**config.mk**
```make
export PLATFORM = asap7
export DESIGN_NAME = gpio_regs
export DESIGN_NICKNAME = d
export VERILOG_FILES = /design/src/rtl/gpio_pkg.sv /design/src/rtl/gpio_sync_edge.sv /design/src/rtl/gpio_regs.sv
export SDC_FILE = /design/constraint.sdc
export NUM_CORES = 1
export LEC_CHECK = 0
export BUFFER_PORTS_ARGS = -buffer_cell BUFx2_ASAP7_75t_R
export CORE_MARGIN = 1.2
export CORE_UTILIZATION = 58
export CORNER = TC
export CTS_CLUSTER_DIAMETER = 25
export DETAILED_ROUTE_END_ITERATION = 10
export PLACE_DENSITY = 0.84
export SLEW_MARGIN = 20
export SYNTH_ARGS = -nofsm -noshare
export SYNTH_HDL_FRONTEND = slang
export SYNTH_SLANG_ARGS = --single-unit
```
**constraint.sdc**
```tcl
# times in ps, capacitances in fF
create_clock -name sys_clk -period 930 [get_ports sys_clk]
set_input_delay 186 -clock sys_clk [delete_from_list [all_inputs] [get_ports sys_clk]]
set_output_delay 186 -clock sys_clk [all_outputs]
set_load 0.5 [all_outputs]
```
**src/rtl/gpio_pkg.sv**
```systemverilog
// Shared constants for the GPIO register file: register offsets, CTRL bit indices, bus width.
package gpio_pkg;

  localparam int unsigned GPIO_DW = 32;

  localparam logic [2:0] GPIO_IN_OFS    = 3'd0;
  localparam logic [2:0] GPIO_OUT_OFS   = 3'd1;
  localparam logic [2:0] GPIO_OE_OFS    = 3'd2;
  localparam logic [2:0] GPIO_INTE_OFS  = 3'd3;
  localparam logic [2:0] GPIO_PTRIG_OFS = 3'd4;
  localparam logic [2:0] GPIO_CTRL_OFS  = 3'd5;
  localparam logic [2:0] GPIO_INTS_OFS  = 3'd6;

  localparam int unsigned CTRL_IE_BIT   = 0;
  localparam int unsigned CTRL_INTS_BIT = 1;

endpackage

```
**src/rtl/gpio_sync_edge.sv**
```systemverilog
// Pad-input synchroniser followed by a history flop; reports per-line rising and falling edges.
module gpio_sync_edge #(
  parameter int unsigned GPIO_W   = 32,
  parameter int unsigned SYNC_STG = 2
) (
  input  logic              clk_i,
  input  logic              rst_i,
  input  logic [GPIO_W-1:0] pad_i,
  output logic [GPIO_W-1:0] sync_o,
  output logic [GPIO_W-1:0] rise_o,
  output logic [GPIO_W-1:0] fall_o
);

  logic [SYNC_STG-1:0][GPIO_W-1:0] sync_q;
  logic [GPIO_W-1:0]               prev_q;

  always_ff @(posedge clk_i or posedge rst_i) begin
    if (rst_i) begin
      sync_q <= '0;
      prev_q <= '0;
    end else begin
      sync_q <= {sync_q[SYNC_STG-2:0], pad_i};
      prev_q <= sync_q[SYNC_STG-1];
    end
  end

  assign sync_o = sync_q[SYNC_STG-1];
  assign rise_o = sync_o & ~prev_q;
  assign fall_o = ~sync_o & prev_q;

endmodule

```
**src/rtl/gpio_regs.sv**
```systemverilog
// GPIO register file behind the APB slave: pad output/enable, edge-triggered interrupt status,
// zero-latency read mux and a registered level interrupt.
module gpio_regs
  import gpio_pkg::*;
#(
  parameter int unsigned GPIO_W   = 32,
  parameter int unsigned SYNC_STG = 2
) (
  input  logic               sys_clk,
  input  logic               sys_rst,
  input  logic               gpio_we,
  input  logic [GPIO_DW-1:0] gpio_addr,
  input  logic [GPIO_DW-1:0] gpio_dat_i,
  output logic [GPIO_DW-1:0] gpio_dat_o,
  output logic               gpio_int_o,
  input  logic [GPIO_W-1:0]  gpio_in,
  output logic [GPIO_W-1:0]  gpio_out,
  output logic [GPIO_W-1:0]  gpio_oe
);

  logic [GPIO_W-1:0] out_q, out_d, oe_q, oe_d, inte_q, inte_d, ptrig_q, ptrig_d;
  logic [GPIO_W-1:0] ints_q, ints_d, ints_clr, ints_set;
  logic [GPIO_W-1:0] in_sync, in_rise, in_fall, wdata;
  logic              ie_q, ie_d, irq_q, irq_d;
  logic [2:0]        ofs;
  logic              unused_bits;

  assign ofs         = gpio_addr[4:2];
  assign wdata       = gpio_dat_i[GPIO_W-1:0];
  assign unused_bits = ^{gpio_addr[31:5], gpio_addr[1:0], gpio_dat_i};

  gpio_sync_edge #(
    .GPIO_W  (GPIO_W),
    .SYNC_STG(SYNC_STG)
  ) u_sync_edge (
    .clk_i (sys_clk),
    .rst_i (sys_rst),
    .pad_i (gpio_in),
    .sync_o(in_sync),
    .rise_o(in_rise),
    .fall_o(in_fall)
  );

  assign ints_set = inte_q & ((ptrig_q & in_rise) | (~ptrig_q & in_fall));

  always_comb begin
    out_d    = out_q;
    oe_d     = oe_q;
    inte_d   = inte_q;
    ptrig_d  = ptrig_q;
    ie_d     = ie_q;
    ints_clr = '0;
    if (gpio_we) begin
      case (ofs)
        GPIO_OUT_OFS:   out_d    = wdata;
        GPIO_OE_OFS:    oe_d     = wdata;
        GPIO_INTE_OFS:  inte_d   = wdata;
        GPIO_PTRIG_OFS: ptrig_d  = wdata;
        GPIO_CTRL_OFS:  ie_d     = gpio_dat_i[CTRL_IE_BIT];
        GPIO_INTS_OFS:  ints_clr = wdata;
        default: ;
      endcase
    end
    // A new edge outranks a same-cycle W1C on that bit.
    ints_d = (ints_q & ~ints_clr) | ints_set;
    irq_d  = ie_q & (|ints_q);
  end

  always_ff @(posedge sys_clk or posedge sys_rst) begin
    if (sys_rst) begin
      out_q   <= '0;
      oe_q    <= '0;
      inte_q  <= '0;
      ptrig_q <= '0;
      ie_q    <= 1'b0;
      ints_q  <= '0;
      irq_q   <= 1'b0;
    end else begin
      out_q   <= out_d;
      oe_q    <= oe_d;
      inte_q  <= inte_d;
      ptrig_q <= ptrig_d;
      ie_q    <= ie_d;
      ints_q  <= ints_d;
      irq_q   <= irq_d;
    end
  end

  always_comb begin
    gpio_dat_o = '0;
    case (ofs)
      GPIO_IN_OFS:    gpio_dat_o[GPIO_W-1:0] = in_sync;
      GPIO_OUT_OFS:   gpio_dat_o[GPIO_W-1:0] = out_q;
      GPIO_OE_OFS:    gpio_dat_o[GPIO_W-1:0] = oe_q;
      GPIO_INTE_OFS:  gpio_dat_o[GPIO_W-1:0] = inte_q;
      GPIO_PTRIG_OFS: gpio_dat_o[GPIO_W-1:0] = ptrig_q;
      GPIO_CTRL_OFS: begin
        gpio_dat_o[CTRL_IE_BIT]   = ie_q;
        gpio_dat_o[CTRL_INTS_BIT] = |ints_q;
      end
      GPIO_INTS_OFS:  gpio_dat_o[GPIO_W-1:0] = ints_q;
      default: ;
    endcase
  end

  assign gpio_out   = out_q;
  assign gpio_oe    = oe_q;
  assign gpio_int_o = irq_q;

endmodule

```
Yosys cells after proc, flatten, opt, wreduce, memory -nomap -nowiden
Index checks and enable logic that the tools add are counted.
- flip-flop bits (word level): 258
- bits of input ports: 99
- output and inout port bits: 97
- word-level logic and storage cells: 40
- eq/ne operators: 6
- mux-type cells: 4
- bitwise operators: 13
- reductions and logical operators: 7
- operator list (cell ; number):
    $and 32x32->32 ; 6
    $pmux 30 s6 ; 1
    $not 32->32 ; 4
    $mux 32 ; 2
    $or 32x32->32 ; 2
    $reduce_or 32->1 ; 1
    $pmux 2 s7 ; 1
    $reduce_and 2->1 ; 5
    $eq 3x3->1 const B ; 3
    $eq 3x2->1 const B ; 2
    $eq 3x1->1 const B ; 1
    $logic_not 3->1 ; 1
    $and 1x1->1 ; 1

Logic depth before layout (Yosys ltp)
Gate-level depths: netlist of the first run.
- depth in word-level cells: 6
- mapped depth: 7
- mapped depth without buffers: 4

Modules after synthesis
Synthesis of the first run repeated with hierarchy kept, for this count alone.
- cells, all modules: 1140
- area, all modules: 178.736 um2
- modules (own cells, without submodules) (module ; times used ; cells each ; area an instance (um2) ; seq. area each (um2)):
    gpio_regs ; 1 ; 882 ; 128.260 ; 61.411
    gpio_sync_edge ; 1 ; 258 ; 50.476 ; 36.392

Least setup slack after synthesis of the first run
Ideal clock, no wire load.
- path kind: input port to output port
- start: in gpio_addr[2]
- end: out gpio_dat_o[17]
- arrival: 330.0 ps
- required time: 744.0 ps
- slack: 414.0 ps
- stages: 7
- path buffers: 3
- path through: BUFx6f INVx3 OR3x1 BUFx3 BUFx3 OAI22x1 OR3x1
- cells in the longest elaborated chain, start to end: 2
- elaborated cells between the ends (all ways): 7
- ends and longest elaborated chain (item ; RTL line ; text):
    from (decl) ; gpio_regs.sv:12 ; input logic [GPIO_DW-1:0] gpio_addr,
    $eq 3x3->1 (tied with other cells) ; gpio_regs.sv:91 ; case (ofs)
    $pmux 30 s6 * ; gpio_regs.sv:91 ;
    to (decl) ; gpio_regs.sv:14 ; output logic [GPIO_DW-1:0] gpio_dat_o,
Mark *: on every way between the ends. The rest lies on a longest branch, timed or not.

Worst setup path in the final report of the first run
- start: in gpio_addr[3]
- end: out gpio_dat_o[13]
The elaborated chain is that of the path after synthesis.

==> results.tsv, run 1 <==
metric	value	unit
dp_hpwl	2460	µm
post_cts_resized	0	
path_max_fanout	23	
grt_overflow_total	0	
yosysWarnings	1	
hold_viol_final	0	
fp.dieH	19.6	µm
hp-start	u_sync_edge.sync_q[12]	
m2Wirelength	1190	µm
slowest_stage	INVx1	
ys_seq_elements	258	
powerDensity	4190	nW/µm²
vdd_drop_max	1660	µV
violations	slew limit	
holdBufCountCts	0	
syn-cell-area	171	µm²
vias	11800	
rsz0062_at_grt	no	
p_clk_share	33.2	%
outcome	finished with violations	
grt_max_degree	125	
skew	7.67	ps
track_usage	11.4	%
p_switching	244	µW
critical_path.max_stage_delay	73	ps
cts-root-buf	BUFx4	
setup_viol	0	
drtAntennaViolNets	0	
power_leakage	131	nW
finalSetupTns	0	ps
nNetsFinal	1614	
clk_path_buf_depth	3	
final_max_slew_viol_count	29	
m4_length	514	µm
cts_tree	built	
drive_above_1_share	24.5	%
path_clk_slew	16	ps
gp_congestion	0.564	
max_freq	1360	MHz
crit_path_start_kind	primary input	
period_needed	737	ps
wirelength	3670	µm
htree_levels	1	
drt-initial-drc-count	377	
post-cts-setup-buffer-count	0	
start_util	58.7	%
dr.pass1.iters	4	
cts_num_sinks	258	
rows	63	
core-area	291	µm²
seqPwrFrac	46.3	%
fp.dieArea	383	µm²
setup_ws	193	ps
seq_area_frac_synth	57.2	%
hold_path_depth	1	
finalCritPeriodShare	79.2	%
crit_chain	BUFx2 > INVx1 > OR3x1 > BUFx3 > OAI22x1 > OR3x1 > BUFx2	
switching_share	28.7	%
holdPathEnd	u_sync_edge.sync_o[12]	
ff2ff_setup_slack	730	ps
required	744	ps
yosysUniqueCellTypes	25	
dp_slack	206	ps
p_comb_share	20.5	%
grt_pass1_vias	10900	
wl_m3	1820	µm
slew_headroom	-2.94	%
critPathBufInv	4	
power.internal	604	µW
cp-end-kind	primary output	
clkLatencyLatePin	103	ps
avgSynthCellArea	0.156	µm²
synthCells	1097	
fp.dieW	19.6	µm
startpoint	gpio_addr[3]	
cts_buffers	31	
wire_per_inst	2.20	µm
ios	196	
cp_top_family	buffers and inverters	
port_buffers	166	
rr_endpoint	gpio_int_o	
hold_class	register to register	
cap_violations	0	
area_delta_synth_final	18.3	%
diodes	0	
tightest_slew	329	ps
grt_first_pass_wirelength	5730	µm
drc_errors	0	
crit_type	primary input to primary output	
cp.arrival	551	ps
reg2reg_depth	4	
reg2reg_from	ints_q[20]	
via_per_inst	7.12	
[layout by cell type (no fill, tap or decap), types with 35 or more instances in the layout]
cell,netlist,layout
OA21x2,130,130
TIEHIx1,1,258
BUFx8,0,35
NAND2x1,166,166
AO21x1,66,66
BUFx2,8,176
DFFASRHQNx1,258,258
INVx1,198,197
OAI22x1,79,79
OR3x1,101,101
[cell type report]
class	count	area, µm²
inverter	199	8.78
fill	1402	88.8
clock buffer	53	8.18
timing repair buffer	184	14.1
clock inverter	2	0.190
sequential	258	97.8
tie	258	11.3
multi-input combinational	583	58.4
tap	126	3.67
[cell usage after synthesis]
master | number | area (µm²)
AND2x2 | 2 | 0.175
AND3x1 | 3 | 0.262
AND4x1 | 10 | 1.02
AO211x2 | 1 | 0.233
AO21x1 | 66 | 5.77
AO221x1 | 1 | 0.146
AO32x1 | 12 | 1.40
AOI21x1 | 1 | 0.117
BUFx2 | 8 | 0.583
BUFx3 | 24 | 2.10
BUFx4f | 3 | 0.350
BUFx5 | 1 | 0.117
BUFx6f | 20 | 2.92
DFFASRHQNx1 | 258 | 97.8
INVx1 | 198 | 8.66
INVx3 | 1 | 0.0729
NAND2x1 | 166 | 14.5
NAND2x2 | 1 | 0.146
NOR2x1 | 3 | 0.262
OA211x2 | 1 | 0.117
OA21x2 | 130 | 13.3
OAI22x1 | 79 | 11.5
OR3x1 | 101 | 8.84
OR4x1 | 6 | 0.612
TIEHIx1 | 1 | 0.0437
[flip-flops by register name (all words and copies together), names as in the netlist]
name / cells
gpio_int_o: 1
gpio_oe: 32
gpio_out: 32
ie_q: 1
inte_q: 32
ints_q: 32
ptrig_q: 32
u_sync_edge.prev_q: 32
u_sync_edge.sync_o: 32
u_sync_edge.sync_q: 32
[layer usage]
| layer | track usage [%] | part of all wire [%] | vias to the layer above |
|---|---|---|---|
| M7 | 0 | 0 | - |
| M6 | 0 | 0 | 0 |
| M5 | 2.75 | 3.8 | 2 |
| M4 | 2.74 | 14 | 159 |
| M3 | 23.5 | 50 | 966 |
| M2 | 27.3 | 32 | 6543 |
| M1 | - | - | 4167 |
[cells by family (layout without fill, tap and decap cells)]
| group | count (synthesis) | after routing | share of synthesized area (%) |
|---|---|---|---|
| and+or+nand+nor | 292 | 292 | 15.1 |
| AOI/OAI and AO/OA | 291 | 291 | 19.0 |
| DFF | 258 | 258 | 57.2 |
| buffers and inverters | 255 | 438 | 8.65 |
| other | 1 | 258 | 0.0256 |
[through the flow]
stage	instances	total power, mW	util (%)	area [µm²]	hold slack [ps]
after floorplan	1354	0.525	-	182	46.6
after global placement	1605	0.567	66.4	193	46.7
after detailed placement	1607	0.571	66.5	194	47.0
after CTS	1662	0.848	69.4	202	42.6
after global routing	1663	0.873	69.5	202	43.9
final	1663	0.848	69.5	202	42.4
[power groups by stage]
stage               Combinational, mW  Clock, mW  Sequential (mW)
floorplan                       0.130          0            0.396
global placement                0.169          0            0.397
detailed placement              0.172          0            0.398
CTS                             0.173      0.283            0.392
global route                    0.184      0.294            0.395
finish                          0.174      0.281            0.393
[how the worst max path moves through the flow]
stage                           to  slack [ps]  depth (start not counted)
floorplan               gpio_int_o          32                          1
global placement    gpio_dat_o[17]         207                          7
detailed placement  gpio_dat_o[17]         206                          7
CTS                 gpio_dat_o[17]         207                          7
global route        gpio_dat_o[13]         189                          7
finish              gpio_dat_o[13]         193                          7
Power figures use the tool's default switching activity.
==> run 2, diff against run 1 <==
--- a/config.mk
+++ b/config.mk
@@ -5,13 +5,14 @@
 export SDC_FILE = /design/constraint.sdc
 export NUM_CORES = 1
 export LEC_CHECK = 0
+export ABC_AREA = 1
 export BUFFER_PORTS_ARGS = -buffer_cell BUFx2_ASAP7_75t_R
 export CORE_MARGIN = 1.2
-export CORE_UTILIZATION = 58
+export CORE_UTILIZATION = 53
 export CORNER = TC
 export CTS_CLUSTER_DIAMETER = 25
 export DETAILED_ROUTE_END_ITERATION = 10
-export PLACE_DENSITY = 0.84
+export PLACE_DENSITY = 0.81
 export SLEW_MARGIN = 20
 export SYNTH_ARGS = -nofsm -noshare
 export SYNTH_HDL_FRONTEND = slang
==> constraint.sdc (replaced) <==
# times in ps, capacitances in fF
create_clock -name sys_clk -period 656 [get_ports sys_clk]
set_input_delay 131.2 -clock sys_clk [delete_from_list [all_inputs] [get_ports sys_clk]]
set_output_delay 131.2 -clock sys_clk [all_outputs]
set_load 0.5 [all_outputs]
==> run 2 against run 1 <==
Total power increased by 39%; clock skew decreased by 0.16 ps; register-to-register slack got worse by 290 ps; cell count increased by 7.3%; utilization decreased by 5.5 points; via count increased by 3.0%; sequential share of layout area decreased by 2.0 points; critical path type unchanged; worst setup slack got worse by 58 ps; largest power group unchanged; first-iteration DRC count decreased by 7.4%; the flow now finishes without violations; synthesized area increased by 4.2%; largest cell class unchanged.
==> results.tsv, run 2 <==
metric	value	unit	change
outcome	completed		was finished with violations
cts-root-buf	BUFx4		unchanged
gp_congestion	0.563		was 0.564
cts_tree	built		unchanged
clk_path_buf_depth	3		unchanged
core-area	330	µm²	was 291 µm²
synthFlopType	DFFASRHQNx1		unchanged
start_util	54.0	%	was 58.7%
setup_viol	0		unchanged
drtAntennaViolNets	0		unchanged
path_max_fanout	31		was 23
synth_most_common_cell	INVx1		was DFFASRHQNx1
hp-start	gpio_in[4]		was u_sync_edge.sync_q[12]
yosysWarnings	1		unchanged
synth_common_cells	INVx1 (290), DFFASRHQNx1 (258), AO21x1 (140), NOR2x1 (140), AOI22x1 (90)		was DFFASRHQNx1 (258), INVx1 (198), NAND2x1 (166)
diodes	0		unchanged
finalSetupTns	0	ps	unchanged
track_usage	10.3	%	was 11.4%
drt-initial-drc-count	349		was 377
fp.dieArea	430	µm²	was 383 µm²
ys_seq_elements	258		unchanged
dp_cells	1731		was 1,607
rows	67		was 63
vias	12200		was 11.8k
vdd_drop_max	1700	µV	was 1660 µV
slew_headroom	39.4	%	was -2.94%
dp_hpwl	2470	µm	was 2460 µm
layoutNonFillerInstCount	1785		was 1,663
hold_viol_final	0		unchanged
crit_path_start_kind	primary input		unchanged
cts_buffers	31		unchanged
max_freq	1920	MHz	
final_common_cell	INVx1		
grt_overflow_total	0		unchanged
path_clk_slew	16	ps	about the same
async_flop_share	100	%	unchanged
final_cell_mix	INVx1 (289), DFFASRHQNx1 (258), TIEHIx1 (258), BUFx2 (175)		was DFFASRHQNx1 (258), TIEHIx1 (258), INVx1 (197), BUFx2 (176), NAND2x1 (166)
grt_first_pass_wirelength	5790	µm	was 5730 µm
reg2reg_from	ints_q[16]		was ints_q[20]
drc_errors	0		unchanged
syn-cell-area	178	µm²	was 171 µm²
skew	7.51	ps	was 7.67 ps
cp-end-kind	primary output		unchanged
clkLatencyLatePin	104	ps	was 103 ps
avgSynthCellArea	0.147	µm²	was 0.156 µm²
holdBufCountCts	0		unchanged
ff2ff_setup_slack	444	ps	was 730 ps
hold_class	primary input to register		was register to register
seq_area_frac_synth	54.8	%	was 57.2%
grt_pass1_vias	11300		was 10.9k
wire_per_inst	2.06	µm	was 2.20 µm
fp.dieW	20.7	µm	was 19.6 µm
finalCritPeriodShare	79.4	%	
yosysUniqueCellTypes	27		was 25
holdPathEnd	u_sync_edge.sync_q[4]		was u_sync_edge.sync_o[12]
period_needed	521	ps	
yosysTopAreaCellShare	54.8	%	was 57.2%
power_leakage	134	nW	was 131 nW
synth.area.top_cells	DFFASRHQNx1 (55%), AOI22x1 (7.4%), INVx1 (7.1%)		was DFFASRHQNx1 (57%), NAND2x1 (8.5%), OA21x2 (7.8%)
cap_violations	0		unchanged
rr_endpoint	gpio_int_o		unchanged
nNetsFinal	1730		was 1,614
reg2reg_depth	5		was 4
required	525	ps	was 744 ps
yosysTopAreaCell	DFFASRHQNx1		unchanged
synthCells	1213		was 1,097
htree_levels	1		unchanged
wirelength	3680	µm	was 3670 µm
grt_max_degree	145		was 125
post-cts-setup-buffer-count	0		unchanged
final_max_slew_viol_count	0		was 29
area_delta_synth_final	18.5	%	was 18.3%
drive_above_1_share	16.5	%	was 24.5%
port_buffers	166		unchanged
crit_type	primary input to primary output		unchanged
hold_path_depth	1		unchanged
via_per_inst	6.83		was 7.12
tightest_slew	194	ps	was 329 ps
powerDensity	5570	nW/µm²	was 4190 nW/µm²
dr.pass1.iters	4		unchanged
post_cts_resized	0		unchanged
cts_num_sinks	258		unchanged
ios	196		unchanged
fp.dieH	20.7	µm	was 19.6 µm
cp.arrival	390	ps	was 551 ps
fillCellCount	1753		was 1,402
whs	27.5	ps	was 42.4 ps
rsz0062_at_grt	no		unchanged
==> run 2: how the worst max path moves through the flow <==
stage | from | end | slack, ps | cells after the start
after floorplan | sys_rst | gpio_int_o | 177 | 1
after global placement | gpio_addr[4] | gpio_dat_o[31] | 143 | 7
after detailed placement | gpio_addr[4] | gpio_dat_o[31] | 142 | 7
after CTS | gpio_addr[4] | gpio_dat_o[31] | 141 | 7
after global routing | gpio_addr[4] | gpio_dat_o[9] | 131 | 7
final | gpio_addr[4] | gpio_dat_o[15] | 135 | 7
==> run 2: per-stage QoR <==
stage          setup slack [ps]  power [mW]  util, %  instance area [µm²]
2_1_floorplan               177       0.720        -                  190
3_3_place_gp                143       0.786     61.4                  203
3_5_place_dp                142       0.791     61.4                  203
4_1_cts                     141        1.18     63.9                  211
5_1_grt                     131        1.21     64.0                  211
6_report                    135        1.18     64.0                  211
==> run 2: routing by layer <==
metal	vias up	wire [µm]	global-route usage, %
M7	-	0	0
M6	0	0	0
M5	0	109	2.01
M4	124	537	2.80
M3	929	1810	21.3
M2	6734	1220	24.4
M1	4405	-	-
==> run 2: report_power, final <==
| part | internal, mW | total (mW) | switching (mW) | leakage [nW] |
|---|---|---|---|---|
| clock | 0.231 | 0.392 | 0.161 | 10.9 |
| sequential | 0.476 | 0.522 | 0.0465 | 45.2 |
| combinational | 0.109 | 0.262 | 0.153 | 77.7 |
| total | 0.816 | 1.18 | 0.360 | 134 |
==> run 2: cells by family after synthesis <==
logic type,after synthesis,synth area share [%]
flops,258,54.8
simple gates,321,17.5
buf+inv,346,9.86
compound gates,287,17.8
other cells,1,0.0245
==> run 2: cell type report <==
class	instances	area, µm²	area share (%)
Timing Repair Buffer	182	14.4	6.80
Sequential cell	258	97.8	46.3
Inverter	292	12.9	6.11
Clock inverter	1	0.0729	0.0345
Tie cell	258	11.3	5.34
Multi-Input combinational cell	608	62.9	29.8
Clock buffer	52	8.08	3.82
Tap cell	134	3.91	1.85
==> run 2: critical path, cell delays in order <==
cell and delay (ps):
BUFx2 32, INVx3 24, AND3x1 33, BUFx3 78, AOI22x1 27, NAND3x1 26
BUFx2 23
==> run 3, diff against run 2 <==
--- a/config.mk
+++ b/config.mk
@@ -8,11 +8,11 @@
 export ABC_AREA = 1
 export BUFFER_PORTS_ARGS = -buffer_cell BUFx2_ASAP7_75t_R
 export CORE_MARGIN = 1.2
-export CORE_UTILIZATION = 53
+export CORE_UTILIZATION = 58
 export CORNER = TC
 export CTS_CLUSTER_DIAMETER = 25
 export DETAILED_ROUTE_END_ITERATION = 10
-export PLACE_DENSITY = 0.81
+export PLACE_DENSITY = 0.84
 export SLEW_MARGIN = 20
 export SYNTH_ARGS = -nofsm -noshare
 export SYNTH_HDL_FRONTEND = slang
==> constraint.sdc (replaced) <==
# times in ps, capacitances in fF
create_clock -name sys_clk -period 480 [get_ports sys_clk]
set_input_delay 96 -clock sys_clk [delete_from_list [all_inputs] [get_ports sys_clk]]
set_output_delay 96 -clock sys_clk [all_outputs]
set_load 0.5 [all_outputs]
==> run 3 against run 2 <==
Global-route usage is 0.96 points higher; register-to-register slack worse by 160 ps; die area is 7.6% lower; total power is 32% higher; routed wire length is 0.33% lower; clock power is 22% higher; via count is 1.5% higher.
==> results.tsv, run 3 (synthesized netlist as in run 2, its figures left out) <==
metric	value	unit	change
finalCritPeriodShare	86.9	%	
final_max_slew_viol_count	0		unchanged
start_util	59.2	%	was 54.0%
cts_num_sinks	258		unchanged
drc_errors	0		unchanged
setup_viol	0		unchanged
final_common_cell	INVx1		unchanged
slew_headroom	42.0	%	was 39.4%
drtAntennaViolNets	0		unchanged
rr_endpoint	gpio_int_o		unchanged
final_util	70.9	%	was 64.0%
dr.pass1.iters	4		unchanged
final_cell_mix	INVx1 (289), DFFASRHQNx1 (258), TIEHIx1 (258), BUFx2 (217)		was INVx1 (289), DFFASRHQNx1 (258), TIEHIx1 (258), BUFx2 (175)
vdd_drop_max	1950	µV	was 1700 µV
wire_per_inst	2.01	µm	was 2.06 µm
whs	9.96	ps	was 27.5 ps
layoutNonFillerInstCount	1820		was 1,785
outcome	completed		unchanged
dp_cells	1733		was 1,731
reg2reg_from	ints_q[19]		was ints_q[16]
gp_congestion	0.558		was 0.563
fillCellCount	1504		was 1,753
clkLatencyLatePin	103	ps	was 104 ps
finalSetupTns	0	ps	unchanged
area_delta_synth_final	19.8	%	was 18.5%
clk_path_buf_depth	3		unchanged
nNetsFinal	1771		was 1,730
rows	64		was 67
fp.dieArea	397	µm²	was 430 µm²
power_leakage	136	nW	was 134 nW
via_per_inst	6.80		was 6.83
path_max_fanout	20		was 31
crit_chain	BUFx2 > INVx3 > AND3x1 > BUFx3 > AOI22x1 > NAND3x1 > BUFx2		unchanged
hold_viol_final	0		unchanged
crit_path_start_kind	primary input		unchanged
cts_tree	built		unchanged
cts_buffers	30		was 31
grt_overflow_total	0		unchanged
path_clk_slew	16	ps	about the same
slowest_stage	BUFx3		unchanged
drt-initial-drc-count	302		was 349
place_area	203	µm²	about the same
dp_slack	66.6	ps	was 142 ps
powerDensity	7280	nW/µm²	was 5570 nW/µm²
critical_path.max_stage_delay	52	ps	was 78 ps
grt_pass1_vias	11600		was 11.3k
grt_first_pass_wirelength	5760	µm	was 5790 µm
fp.dieW	19.9	µm	was 20.7 µm
hp-start	gpio_in[24]		was gpio_in[4]
max_freq	2400	MHz	
worst_path_most_repeated_cell	BUFx2		unchanged
cp-end-kind	primary output		unchanged
cap_violations	0		unchanged
dp_hpwl	2520	µm	was 2470 µm
period_needed	417	ps	
core-area	301	µm²	was 330 µm²
critPathBufInv	4		unchanged
grt_max_degree	124		was 145
track_usage	11.3	%	was 10.3%
port_buffers	166		unchanged
required	384	ps	was 525 ps
post-cts-setup-buffer-count	0		unchanged
design_area	214	µm²	was 211 µm²
reg2reg_depth	5		unchanged
hold_path_depth	2		was 1
setup_ws	62.7	ps	was 135 ps
totalPowerFinal	1.56	mW	was 1.18 mW
wirelength	3670	µm	was 3680 µm
skew	8.27	ps	was 7.51 ps
vias	12400		was 12.2k
fp.dieH	19.9	µm	was 20.7 µm
crit_type	primary input to primary output		unchanged
tightest_slew	186	ps	was 194 ps
holdPathEnd	u_sync_edge.sync_q[24]		was u_sync_edge.sync_q[4]
hold_class	primary input to register		unchanged
cts-root-buf	BUFx4		unchanged
cp.arrival	321	ps	was 390 ps
diodes	0		unchanged
ff2ff_setup_slack	280	ps	was 444 ps
ios	196		unchanged
htree_levels	1		unchanged
drive_above_1_share	18.5	%	was 16.5%
rsz0062_at_grt	no		unchanged
cp_top_family	buffers and inverters		unchanged
run 3: cell count changes in the layout (fill, tap and decap cells not counted), sizes merged:
cell and delta:
BUF +42, INV -1
run 3: repair_timing:
action,4_1_cts,5_1_grt
resized for setup,0,0
hold buffers,32,1
endpoints found under the hold margin,32,9
run 3: power by group:
group          total, mW  internal [mW]  leakage, nW  switching [mW]
Combinational      0.365          0.154         81.6           0.210
Sequential         0.714          0.650         45.2          0.0639
Clock              0.477          0.266         9.06           0.211
run 3: layout make-up:
type	instances	area (µm²)	area share [%]
sequential	258	97.8	45.8
tie	258	11.3	5.28
multi-input combinational	608	62.9	29.4
clock buffer	52	7.07	3.31
tap	128	3.73	1.75
timing repair buffer	224	17.9	8.39
inverter	292	12.9	6.03
run 3: worst max path at each step:
stage / to / slack (ps) / from / depth (start not counted)
2_1_floorplan: gpio_int_o / 36 / sys_rst / 1
3_3_place_gp: gpio_dat_o[10] / 68 / gpio_addr[4] / 7
3_5_place_dp: gpio_dat_o[9] / 67 / gpio_addr[4] / 7
4_1_cts: gpio_dat_o[9] / 67 / gpio_addr[4] / 7
5_1_grt: gpio_dat_o[10] / 57 / gpio_addr[4] / 7
6_report: gpio_dat_o[18] / 63 / gpio_addr[4] / 7
run 3: routing by layer:
layer	share of wire, %	wire [µm]	up-vias	global-route usage [%]
M4	14	529	140	2.67
M5	3.8	140	0	2.31
M7	0	0	-	0
M1	-	-	4487	-
M3	51	1880	964	24.1
M2	30	1120	6789	25.8
M6	0	0	0	0
